==> src/rtl/instr_pkg.sv <==
// Shared definitions for the program sequencer and the CPU instruction decoder.
// Instruction word layout is {opcode[11:8], data[7:0]}.
package instr_pkg;

  typedef enum logic [1:0] {
    IDLE  = 2'd0,
    RUN   = 2'd1,
    DRAIN = 2'd2,
    DONE  = 2'd3
  } seq_state_e;

  localparam logic [3:0]  OPC_HALT     = 4'hF;
  localparam logic [11:0] NOP_WORD_DEF = 12'h000;

  localparam int OPC_MSB  = 11;
  localparam int OPC_LSB  = 8;
  localparam int DATA_MSB = 7;
  localparam int DATA_LSB = 0;

  function automatic logic is_halt(input logic [11:0] word);
    return (word[OPC_MSB:OPC_LSB] == OPC_HALT);
  endfunction

endpackage

==> src/rtl/prog_ram.sv <==
// Program store: synchronous write, registered read. A write to the address
// being read is forwarded so the fresh word is visible on the next cycle.
module prog_ram #(
  parameter int DEPTH = 16,
  parameter int AW    = 4,
  parameter int W     = 12
) (
  input  logic          clk,
  input  logic          we,
  input  logic [AW-1:0] waddr,
  input  logic [W-1:0]  wdata,
  input  logic [AW-1:0] raddr,
  output logic [W-1:0]  rdata
);

  logic [W-1:0] mem_r [DEPTH];

  // Memory array write and registered read with write-through forwarding
  always_ff @(posedge clk) begin
    if (we) begin
      mem_r[waddr] <= wdata;
    end
    if (we && (waddr == raddr)) begin
      rdata <= wdata;
    end else begin
      rdata <= mem_r[raddr];
    end
  end

endmodule

==> src/rtl/instr_sequencer.sv <==
// Issues a host-loaded program to the mini CPU one word per clock and
// captures the CPU result/overflow behind each issued word.
module instr_sequencer
  import instr_pkg::*;
#(
  parameter int          DEPTH    = 16,
  parameter int          AW       = 4,
  parameter logic [11:0] NOP_WORD = NOP_WORD_DEF
) (
  input  logic          Clock,
  input  logic          CLR_n,
  input  logic          WrEn,
  input  logic [AW-1:0] WrAddr,
  input  logic [11:0]   WrData,
  input  logic [AW:0]   Len,
  input  logic          Start,
  input  logic          Stop,
  input  logic [7:0]    CpuOut,
  input  logic          CpuOv,
  output logic [11:0]   In,
  output logic          Valid,
  output logic [AW-1:0] PC,
  output logic          Busy,
  output logic          Done,
  output logic [7:0]    Result,
  output logic          OvSticky
);

  localparam logic [AW:0]   LEN_MAX  = (AW+1)'(DEPTH);
  localparam logic [AW:0]   LEN_ONE  = (AW+1)'(1);
  localparam logic [AW:0]   LEN_ZERO = (AW+1)'(0);
  localparam logic [AW-1:0] PC_ZERO  = AW'(0);
  localparam logic [AW-1:0] PC_ONE   = AW'(1);
  localparam logic [AW-1:0] PC_TWO   = AW'(2);

  seq_state_e    state_r, state_nxt_s;
  logic [AW-1:0] pc_r, pc_nxt_s, raddr_s;
  logic [11:0]   in_r, in_nxt_s, rdata_s;
  logic          valid_r, valid_nxt_s, busy_r, done_r, ovsticky_r;
  logic          we_s, start_s, last_s;
  logic [7:0]    result_r;
  logic [AW:0]   len_eff_s;

  // The RAM always holds the word after the one on In (prefetch), so
  // raddr tracks the next PC plus one.
  prog_ram #(.DEPTH(DEPTH), .AW(AW), .W(12)) u_prog_ram (
    .clk  (Clock),
    .we   (we_s),
    .waddr(WrAddr),
    .wdata(WrData),
    .raddr(raddr_s),
    .rdata(rdata_s)
  );

  // Clamp the program length to the memory depth
  always_comb begin
    if (Len > LEN_MAX) begin
      len_eff_s = LEN_MAX;
    end else begin
      len_eff_s = Len;
    end
  end

  assign last_s = ({1'b0, pc_r} == (len_eff_s - LEN_ONE));

  // Next-state, next-output and RAM control decode
  always_comb begin
    state_nxt_s = state_r;
    pc_nxt_s    = pc_r;
    in_nxt_s    = NOP_WORD;
    valid_nxt_s = 1'b0;
    raddr_s     = PC_ZERO;
    we_s        = 1'b0;
    start_s     = 1'b0;
    case (state_r)
      IDLE: begin
        we_s = WrEn;
        if (Start && !WrEn) begin
          start_s  = 1'b1;
          pc_nxt_s = PC_ZERO;
          if (len_eff_s == LEN_ZERO) begin
            state_nxt_s = DONE;
          end else if (is_halt(rdata_s)) begin
            state_nxt_s = DRAIN;
          end else begin
            state_nxt_s = RUN;
            in_nxt_s    = rdata_s;
            valid_nxt_s = 1'b1;
            raddr_s     = PC_ONE;
          end
        end else begin
          state_nxt_s = IDLE;
        end
      end
      RUN: begin
        if (Stop || last_s || is_halt(rdata_s)) begin
          state_nxt_s = DRAIN;
        end else begin
          pc_nxt_s    = pc_r + PC_ONE;
          in_nxt_s    = rdata_s;
          valid_nxt_s = 1'b1;
          raddr_s     = pc_r + PC_TWO;
        end
      end
      DRAIN:   state_nxt_s = DONE;
      DONE:    state_nxt_s = IDLE;
      default: state_nxt_s = IDLE;
    endcase
  end

  // State register and registered issue/status outputs
  always_ff @(posedge Clock) begin
    if (!CLR_n) begin
      state_r <= IDLE;
      pc_r    <= PC_ZERO;
      in_r    <= NOP_WORD;
      valid_r <= 1'b0;
      busy_r  <= 1'b0;
      done_r  <= 1'b0;
    end else begin
      state_r <= state_nxt_s;
      pc_r    <= pc_nxt_s;
      in_r    <= in_nxt_s;
      valid_r <= valid_nxt_s;
      busy_r  <= (state_nxt_s == RUN) || (state_nxt_s == DRAIN);
      done_r  <= (state_nxt_s == DONE);
    end
  end

  // Capture CPU result behind every issued word; a Start clears it
  always_ff @(posedge Clock) begin
    if (!CLR_n) begin
      result_r   <= 8'h00;
      ovsticky_r <= 1'b0;
    end else if (start_s) begin
      result_r   <= 8'h00;
      ovsticky_r <= 1'b0;
    end else if (valid_r) begin
      result_r   <= CpuOut;
      ovsticky_r <= ovsticky_r | CpuOv;
    end else begin
      result_r   <= result_r;
      ovsticky_r <= ovsticky_r;
    end
  end

  assign In       = in_r;
  assign Valid    = valid_r;
  assign PC       = pc_r;
  assign Busy     = busy_r;
  assign Done     = done_r;
  assign Result   = result_r;
  assign OvSticky = ovsticky_r;

endmodule

==> config.mk <==
export PLATFORM = ihp-sg13g2
export DESIGN_NAME = instr_sequencer
export DESIGN_NICKNAME = d
export VERILOG_FILES = /design/src/rtl/instr_pkg.sv /design/src/rtl/prog_ram.sv /design/src/rtl/instr_sequencer.sv
export SDC_FILE = /design/constraint.sdc
export NUM_CORES = 1
export LEC_CHECK = 0
export ABC_CLOCK_PERIOD_IN_PS = 3000
export BUFFER_PORTS_ARGS = -buffer_cell sg13g2_buf_4
export CORE_AREA = 35 35 236 189
export CTS_CLUSTER_SIZE = 8
export DETAILED_ROUTE_END_ITERATION = 10
export DIE_AREA = 0 0 271 224
export PLACE_DENSITY = 0.86
export SLEW_MARGIN = 10
export SYNTH_ARGS = -nofsm -noshare
export SYNTH_HDL_FRONTEND = slang
export SYNTH_SLANG_ARGS = --single-unit
export TNS_END_PERCENT = 20
==> constraint.sdc <==
create_clock -name Clock -period 3 [get_ports Clock]
set_input_delay 0 -clock Clock [delete_from_list [all_inputs] [get_ports Clock]]
set_output_delay 0 -clock Clock [all_outputs]
set_load 0.03 [all_outputs]
==> run_results.csv, run 1 <==
group,metric,value,unit
synth,synth_ff_type,"dfrbpq_1",
floorplan,die_width,271,microns
timing,tns,0,ps
timing,hold_viol_final,0,
global_route,grt_pass1_wl,52.9,mm
run_status,status,"completed",
detailed_routing,drc_errors,0,
pwr,p_total,0.00893,W
timing,rsz0062_at_grt,"false",
setup_path,crit_top_cell,"buf_1",
clock_network,postCtsSetupRepairBufs,0,
setup_path,worst-path-buf-inv,3,
floorplan,fp.coreArea,30300,sq um
synth,synth_area_per_cell,25.9,sq um
timing,slew_headroom,75.0,%
clock_network,cts_sinks,226,
layout,area_growth,22.5,%
synth,yosys_warnings,1,
layout,antenna_cells,0,
clock_network,clkSlewWorstSetupHoldPaths,30,ps
global_route,grt_pass1_vias,6979,
global_route,antenna_found_initial,0,
flow_run,maxCapViolCount,0,
placed_design,dp_cells,1025,
timing,period_share,70.3,%
floorplan,die_y,224,microns
clock_network,htree_levels,3,
detailed_routing,wl_per_cell,32.8,microns
synth,synth_area,19100,sq um
clock_network,cts_tree,"built",
setup_path,slowest_stage,"a221oi_1",
timing,fin_worst_skew,11.3,ps
detailed_routing,via_per_inst,5.89,
timing,drv_fanout,0,
synth,synth.most_common_cell,"dfrbpq_1",
pwr,cellLeakagePower,625,nW
layout,nNetsFinal,1121,
global_route,use_metal4,0.124,%
floorplan,nWellTaps,0,
global_route,grt_max_degree,9,
setup_path,worstPathRequired,3160,ps
setup_path,cp_max_fo,7,
placed_design,place_ws,937,ps
placed_design,numPortBuffers,62,
setup_path,cp-end-kind,"flop",
timing,tightest_slew,628,ps
placed_design,place_congestion,0.532,
detailed_routing,vias,6411,
global_route,use_metal2,17.7,%
floorplan,rows,40,
global_route,grt_use_total,7.55,%
synth,synthTopCellsByArea,"dfrbpq_1, mux2_1, mux4_1, nor2_1, buf_1",
timing,setup_violations,0,
setup_path,critPathArrivalTime,2270,ps
placed_design,dp_hpwl,25.7,mm
clock_network,insertion_delay,290,ps
floorplan,dieArea,60700,sq um
global_route,top_usage_layer,"Metal2",
clock_network,post_cts_resized,0,
floorplan,start_util,63.1,%
layout,nFillCells,1091,
setup_path,critPathTopFamily,"buffers and inverters",
layout,fin_cells,1088,
synth,synthTopCellsByCount,"dfrbpq_1, mux2_1, mux4_1",
detailed_routing,drtAntennaViolNets,0,
synth,synth_top_area_share,57.8,%
global_route,grt.overflow.total,0,
detailed_routing,drtIter0Drc,276,
synth,yosysTopAreaCell,"dfrbpq_1",
setup_path,crit_chain,"buf_1 -> buf_1 -> nor2_1 -> a221oi_1 -> o21ai_1 -> a221oi_1 -> nand2_1 -> nand2_2 -> buf_1 -> nor2b_1",
clock_network,cts_hold_buf,21,
setup_path,startpoint_type,"flop",
synth,yosysSeqAreaShare,57.8,%
timing,fin_crit,2110,ps
synth,yosysUniqueCellTypes,38,
detailed_routing,wl,35.7,mm
setup_path,worst-setup-path-type,"reg -> reg",
clock_network,cts_buffers,38,
worst_hold_path,hp-class,"in -> reg",
timing,timing.fmax,474,MHz
synth,ys_ff_latch,226,
clock_network,root_buffer,"buf_8",
pwr,max-vdd-ir-drop,11.0,mV
timing,report.final.slew_viol_count,0,
global_route,metal3_usage,12.8,%
detailed_routing,drt_pass1_iterations,4,
floorplan,pin_count,63,
timing,setup_ws,891,ps
pwr,power_density,381,nW/um^2
synth,netlist_instances,738,
layout,drive_gt1_share,11.2,%
setup_path,cpPeakStageDelay,260,ps
clock_network,clockBufferDepth,3,
stage by stage:
stage          instance area, sq um  utilization [%]  hold WS [ps]
4_1_cts                       23400             77.3          13.9
5_1_grt                       23400             77.3          12.3
6_report                      23400             77.3          36.7
3_5_place_dp                  21400             70.5           187
2_1_floorplan                 20800                -           117
3_3_place_gp                  21400             70.5           187
power breakdown:
part           internal [W]  switching, W
logic              0.000596      0.000345
clock network       0.00181      0.000907
registers           0.00501      0.000258
total               0.00742       0.00151
worst paths after layout:
path / cells past startpoint / slack (ps) / startpoint / endpoint
worst min-delay path: 4 / 40 / Start / Busy
worst max register to register: 10 / 890 / flop / In[7]
worst min register to register: 2 / 290 / OvSticky / OvSticky
worst max-delay path: 10 / 890 / flop / In[7]
routing by layer:
layer,up-vias,share of wire [%],routed length (microns)
Metal5,-,0,0
Metal3,79,46,16500
Metal2,2977,53,18800
Metal1,3355,-,-
Metal4,0,1.4,484
cell type report:
class / count / area, sq um / share of cell area [%]
Tie cell: 226 / 1640 / 7.00
Timing Repair Buffer: 152 / 1760 / 7.49
Sequential cell: 226 / 11100 / 47.2
Multi-Input combinational cell: 434 / 7220 / 30.8
Clock buffer: 42 / 1710 / 7.29
Inverter: 8 / 45.4 / 0.193
flip-flops by register name, indices dropped and copies added (netlist names), named ones only:
register          flops
Result                8
u_prog_ram.mem_r    192
PC                    4
Valid                 1
OvSticky              1
In                   12
Busy                  1
Done                  1
state_r               2
placed cells by master, fill, tap and decap left out, types with 7 or more instances in the layout:
| cell type | netlist | layout |
|---|---|---|
| nand2b_1 | 20 | 20 |
| buf_4 | 1 | 62 |
| dlygate4sd3_1 | 0 | 21 |
| inv_1 | 7 | 7 |
| mux4_1 | 51 | 51 |
| buf_1 | 36 | 62 |
| nand2_1 | 16 | 16 |
| mux2_1 | 193 | 193 |
| dfrbpq_1 | 226 | 226 |
| nor2b_1 | 26 | 26 |
| buf_8 | 6 | 9 |
| o21ai_1 | 22 | 22 |
| nor2_1 | 37 | 37 |
| a22oi_1 | 7 | 7 |
| buf_2 | 22 | 7 |
| a21oi_1 | 20 | 20 |
| buf_16 | 4 | 33 |
| tiehi | 1 | 226 |
worst reg2reg max path: cells and delay by family (launching register included):
kind / cells / stage delay (ps)
AO/OA/AOI/OAI: 3 / 580
buffers and inverters: 3 / 670
flip-flops: 1 / 220
AND/OR/NAND/NOR: 4 / 510
logic make-up (layout without fill, tap and decap cells):
| family | count (synthesis) | count (layout) | synth area share, % |
|---|---|---|---|
| AOI/OAI and AO/OA | 61 | 61 | 3.25 |
| other | 1 | 226 | 0.0379 |
| and+or+nand+nor | 123 | 123 | 5.56 |
| DFF | 226 | 226 | 57.8 |
| muxes | 245 | 245 | 28.5 |
| buffers and inverters | 77 | 202 | 4.41 |
| xor gates and xnor gates | 5 | 5 | 0.379 |
(Power assumes the default switching activity.)
==> inputs of run 2 (changes only) <==
Settings changed: ABC_CLOCK_PERIOD_IN_PS 3000 to 1950, CORE_AREA 35 35 236 189 to 35 35 243 194, DIE_AREA 0 0 271 224 to 0 0 278 229, PLACE_DENSITY 0.86 to 0.81.
Clock period 3 ns to 1.95 ns, I/O delays scaled along.
==> run 2 against run 1 <==
Net effect: register-to-register slack got worse by 800 ps; utilization decreased by 3.7 points; final cell count increased by 2.3%; sequential power increased by 54%; clock skew decreased by 4.9 ps; sequential cell count unchanged; critical path depth unchanged; via count decreased by 1.2%; global-route usage decreased by 0.41 points; final area increased by 1.1%; die area increased by 4.9%.
==> run_results.csv, run 2 (same netlist as run 1, synthesis figures left out) <==
group,metric,value,unit
floorplan,start_util,59.4,%
global_route,grt_use_total,7.14,%
global_route,grt_pass1_wl,52.0,mm
detailed_routing,via_per_inst,5.69,
setup_path,cpPeakStageDelay,260,ps
pwr,cellLeakagePower,718,nW
placed_design,place_congestion,0.536,
timing,slew_headroom,85.1,%
layout,final_cell_mix,"dfrbpq_1, tiehi, mux2_1, buf_1, buf_4",
setup_path,r2r_slack,90,ps
timing,whs,68.2,ps
timing,period_share,95.3,%
pwr,max-vdd-ir-drop,12.0,mV
floorplan,rows,41,
detailed_routing,drtIter0Drc,200,
setup_path,startpoint_type,"flop",
detailed_routing,drt_pass1_iterations,4,
pwr,power_density,577,nW/um^2
timing,report.final.slew_viol_count,0,
setup_path,crit_chain,"buf_4 -> buf_1 -> nor2b_1 -> a221oi_1 -> o21ai_1 -> a221oi_1 -> a21o_2 -> buf_8 -> or4_2 -> o21ai_1",
global_route,grt_pass1_vias,6978,
clock_network,cts_sinks,226,
timing,setup_violations,0,
clock_network,cts_tree,"built",
timing,fin_worst_skew,6.43,ps
setup_path,worstRegToRegCells,10,
worst_hold_path,min_to,"u_prog_ram.mem_r[13][3]",
timing,drv_fanout,0,
setup_path,worst-setup-path-type,"reg -> reg",
floorplan,fp.coreArea,32200,sq um
layout,regMostFlops,"u_prog_ram.mem_r",
clock_network,clockBufferDepth,3,
layout,largest_reg_flops,192,
layout,area_growth,23.8,%
layout,drive_gt1_share,11.2,%
setup_path,worstPathRequired,2110,ps
setup_path,slowest_stage,"dfrbpq_1",
timing,tns,0,ps
detailed_routing,vias,6334,
global_route,grt_max_degree,9,
detailed_routing,wl,34.5,mm
layout,nFillCells,1285,
flow_run,maxCapViolCount,0,
clock_network,htree_levels,3,
timing,timing.fmax,538,MHz
detailed_routing,drtAntennaViolNets,0,
timing,hold_viol_final,0,
clock_network,clkSlewWorstSetupHoldPaths,30,ps
floorplan,pin_count,63,
clock_network,root_buffer,"buf_8",
timing,tightest_slew,372,ps
setup_path,r2r-end,"PC[3]",
floorplan,die_width,278,microns
setup_path,cp_max_fo,8,
detailed_routing,wl_per_cell,31.0,microns
worst_hold_path,min-delay-start,"WrData[3]",
global_route,grt.overflow.total,0,
clock_network,insertion_delay,290,ps
placed_design,dp_hpwl,26.0,mm
setup_path,critPathArrivalTime,2020,ps
run_status,status,"completed",
placed_design,numPortBuffers,62,
setup_path,cp-end-kind,"flop",
timing,rsz0062_at_grt,"false",
detailed_routing,drc_errors,0,
worst_hold_path,hp-class,"in -> reg",
timing,fin_crit,1860,ps
floorplan,dieArea,63700,sq um
floorplan,die_y,229,microns
floorplan,nWellTaps,0,
worst_hold_path,hold_depth,3,
clock_network,cts_buffers,38,
layout,nNetsFinal,1146,
global_route,antenna_found_initial,0,
layout,antenna_cells,0,
run 2: changes by cell type in the layout (fill, tap and decap cells not counted):
cell / previous run / this run
buf_4: 62 / 63
buf_8: 9 / 13
buf_2: 7 / 5
buf_1: 62 / 84
run 2: worst max-delay path by stage:
stage               start    end
finish               flop  PC[3]
global route         flop  In[8]
CTS                  flop  PC[0]
detailed placement   flop  PC[0]
global placement     flop  PC[0]
floorplan            flop  PC[3]
run 2: per-layer routing:
layer,track usage [%],vias up,routed length [microns]
Metal1,-,3409,-
Metal2,16.6,2856,17900
Metal3,12.4,69,16300
Metal4,0,0,355
Metal5,0,-,0
run 2: report_power, final:
group          switching, W  internal [W]  total (W)
Sequential         0.000398       0.00770    0.00810
Clock               0.00136       0.00279    0.00415
Combinational      0.000494      0.000927    0.00142
run 2: metrics by stage:
step           instance area [sq um]  setup slack [ps]  utilization, %  std cells  total power [W]
3_3_place_gp                   21600               243            67.1       1046          0.00947
3_5_place_dp                   21600               154            67.1       1046          0.00952
4_1_cts                        23700               142            73.4       1109           0.0137
5_1_grt                        23700              8.05            73.6       1113           0.0141
6_report                       23700              90.7            73.6       1113           0.0137
2_1_floorplan                  20800               412               -        963          0.00911
run 2: final cells by class:
type | count | area [sq um] | area share [%]
clock buffer | 42 | 1710 | 7.21
inverter | 8 | 45.4 | 0.191
multi-input combinational | 434 | 7220 | 30.5
sequential | 226 | 11100 | 46.7
tie | 226 | 1640 | 6.92
timing repair buffer | 177 | 2010 | 8.47
run 2: what timing repair did:
item	4_1_cts	5_1_grt
setup endpoints to repair	0	1
hold buffers	21	0
setup buffers	0	4
gates resized for setup	0	0
hold endpoints to repair	34	0
run 2: worst max-delay path, delay by kind of cell, from the launching register on:
kind                   cells  cell delay (ps)
DFF                        1              260
AOI/OAI and AO/OA          5              670
and+or+nand+nor            2              370
buffers and inverters      3              440
==> inputs of run 3 (changes only) <==
Settings changed: ABC_CLOCK_PERIOD_IN_PS 1950 to 2100.
Clock period 1.95 ns to 2.1 ns, I/O delays scaled along.
==> run 3 against run 2 <==
Net effect: final area fell by 0.33%; combinational power fell by 8%; critical path depth did not move; utilization fell by 0.24 points; largest power group unchanged; worst hold slack got worse by 11 ps; sequential cell count did not move; clock skew fell by 0.60 ps.
==> run_results.csv, run 3 (same netlist as run 1, synthesis figures left out) <==
group,metric,value,unit
run_status,status,"completed",
clock_network,insertion_delay,290,ps
layout,fin_cells,1108,
clock_network,clockBufferDepth,3,
clock_network,clkSlewWorstSetupHoldPaths,30,ps
placed_design,dp_cells,1044,
clock_network,cts_sinks,226,
floorplan,die_y,229,microns
layout,final_util,73.3,%
clock_network,post_cts_resized,0,
timing,rsz0062_at_grt,"false",
setup_path,critPathArrivalTime,2080,ps
pwr,p_sw_share,16.5,%
layout,drive_gt1_share,11.4,%
clock_network,root_buffer,"buf_8",
pwr,p_total,0.0127,W
setup_path,startpoint_type,"flop",
timing,fin_worst_skew,5.83,ps
pwr,cellLeakagePower,723,nW
detailed_routing,drc_errors,0,
layout,area_growth,23.4,%
placed_design,numPortBuffers,62,
floorplan,start_util,59.4,%
timing,fin_crit,1910,ps
pwr,internal_power,0.0106,W
detailed_routing,drtIter0Drc,200,
layout,regMostFlops,"u_prog_ram.mem_r",
floorplan,dieArea,63700,sq um
layout,regArea,11100,sq um
detailed_routing,drtAntennaViolNets,0,
flow_run,maxCapViolCount,0,
layout,nNetsFinal,1141,
pwr,power_frac_comb,10.3,%
placed_design,place_ws,186,ps
pwr,switchingPower,0.00209,W
pwr,max-vdd-ir-drop,5.88,mV
global_route,grt_pass1_wl,50.9,mm
setup_path,worst-setup-path-type,"reg -> reg",
timing,hold_viol_final,0,
timing,setup_violations,0,
setup_path,crit_chain,"buf_2 -> buf_2 -> o21ai_1 -> a221oi_1 -> a22oi_1 -> a221oi_1 -> nand2_1 -> nand2_2 -> buf_4 -> nor2b_1",
setup_path,slowest_stage,"dfrbpq_1",
global_route,grt_max_degree,9,
setup_path,cp_max_fo,8,
detailed_routing,drt_pass1_iterations,4,
clock_network,cts_buffers,38,
layout,antenna_cells,0,
floorplan,fp.coreArea,32200,sq um
placed_design,place_congestion,0.535,
timing,period_share,90.9,%
floorplan,rows,41,
layout,nFillCells,1274,
timing,slew_headroom,77.8,%
floorplan,nWellTaps,0,
global_route,grt.overflow.total,0,
timing,setup_ws,190,ps
global_route,grt_pass1_vias,6949,
detailed_routing,wl_per_cell,30.5,microns
placed_design,dp_hpwl,25.1,mm
floorplan,die_width,278,microns
setup_path,worst-path-buf-inv,3,
pwr,pwr-share-seq,59.2,%
setup_path,cpPeakStageDelay,310,ps
layout,multi_input_area,7220,sq um
timing,report.final.slew_viol_count,0,
clock_network,htree_levels,3,
clock_network,cts_tree,"built",
pwr,power_density,537,nW/um^2
detailed_routing,via_per_inst,5.67,
floorplan,pin_count,63,
setup_path,cp-end-kind,"flop",
worst_hold_path,hp-class,"in -> reg",
detailed_routing,wl,33.8,mm
timing,drv_fanout,0,
pwr,clkPwrFrac,30.5,%
timing,tns,0,ps
setup_path,worstPathRequired,2270,ps
timing,timing.fmax,524,MHz
setup_path,critPathTopFamily,"compound AO/OA/AOI/OAI gates",
global_route,antenna_found_initial,0,
global_route,grt_use_total,6.92,%
layout,final_cell_mix,"dfrbpq_1, tiehi, mux2_1, buf_1, buf_4",
layout,largest_reg_flops,192,
detailed_routing,vias,6281,
timing,tightest_slew,557,ps
## run 3: cell types whose count changed in the layout (fill, tap and decap cells not counted), sizes merged
cell         before  now
buf             198  192
dlygate4sd3      21   22
## run 3: stage by stage
stage / hold WS [ps] / area [sq um]
final: 57.5 / 23600
after detailed placement: 181 / 21600
after global routing: 33.6 / 23600
after floorplan: 117 / 20800
after global placement: 183 / 21600
after CTS: 25.1 / 23600
## run 3: path summary, 6_finish.rpt
| check | startpoint | endpoint | slack (ps) | cells after the start |
|---|---|---|---|---|
| max | flop | In[2] | 190 | 10 |
| min | Stop | state_r[1] | 60 | 4 |
| max reg2reg | flop | In[2] | 190 | 10 |
| min reg2reg | state_r[1] | Busy | 290 | 1 |
## run 3: cell type report
type | count | area share (%)
Inverter | 8 | 0.192
Sequential cell | 226 | 46.9
Timing Repair Buffer | 172 | 8.17
Tie cell | 226 | 6.94
Multi-Input combinational cell | 434 | 30.6
Clock buffer | 42 | 7.24
## run 3: metal layers
metal	GRT usage [%]	routed length (microns)	up-vias	part of all wire [%]
Metal1	-	-	3390	-
Metal2	16.4	17700	2815	52
Metal3	11.8	15700	72	47
Metal4	0	389	4	1.2
Metal5	0	18	-	0.053
## run 3: worst min-delay path, stage by stage
cell	delay, ps
buf_4	60
a21o_1	70
a21oi_1	110
a21oi_1	70
## run 3: power by group through the flow
stage,clock network (W),logic (W),registers [W]
detailed placement,0,0.00127,0.00757
global route,0.00403,0.00143,0.00760
CTS,0.00389,0.00131,0.00752
finish,0.00387,0.00131,0.00752
global placement,0,0.00123,0.00755
floorplan,0,0.00103,0.00743
## run 3: what timing repair did
| action | 4_1_cts | 5_1_grt |
|---|---|---|
| hold buffers | 22 | 0 |
| setup buffers | 0 | 0 |
| hold endpoints to repair | 39 | 0 |
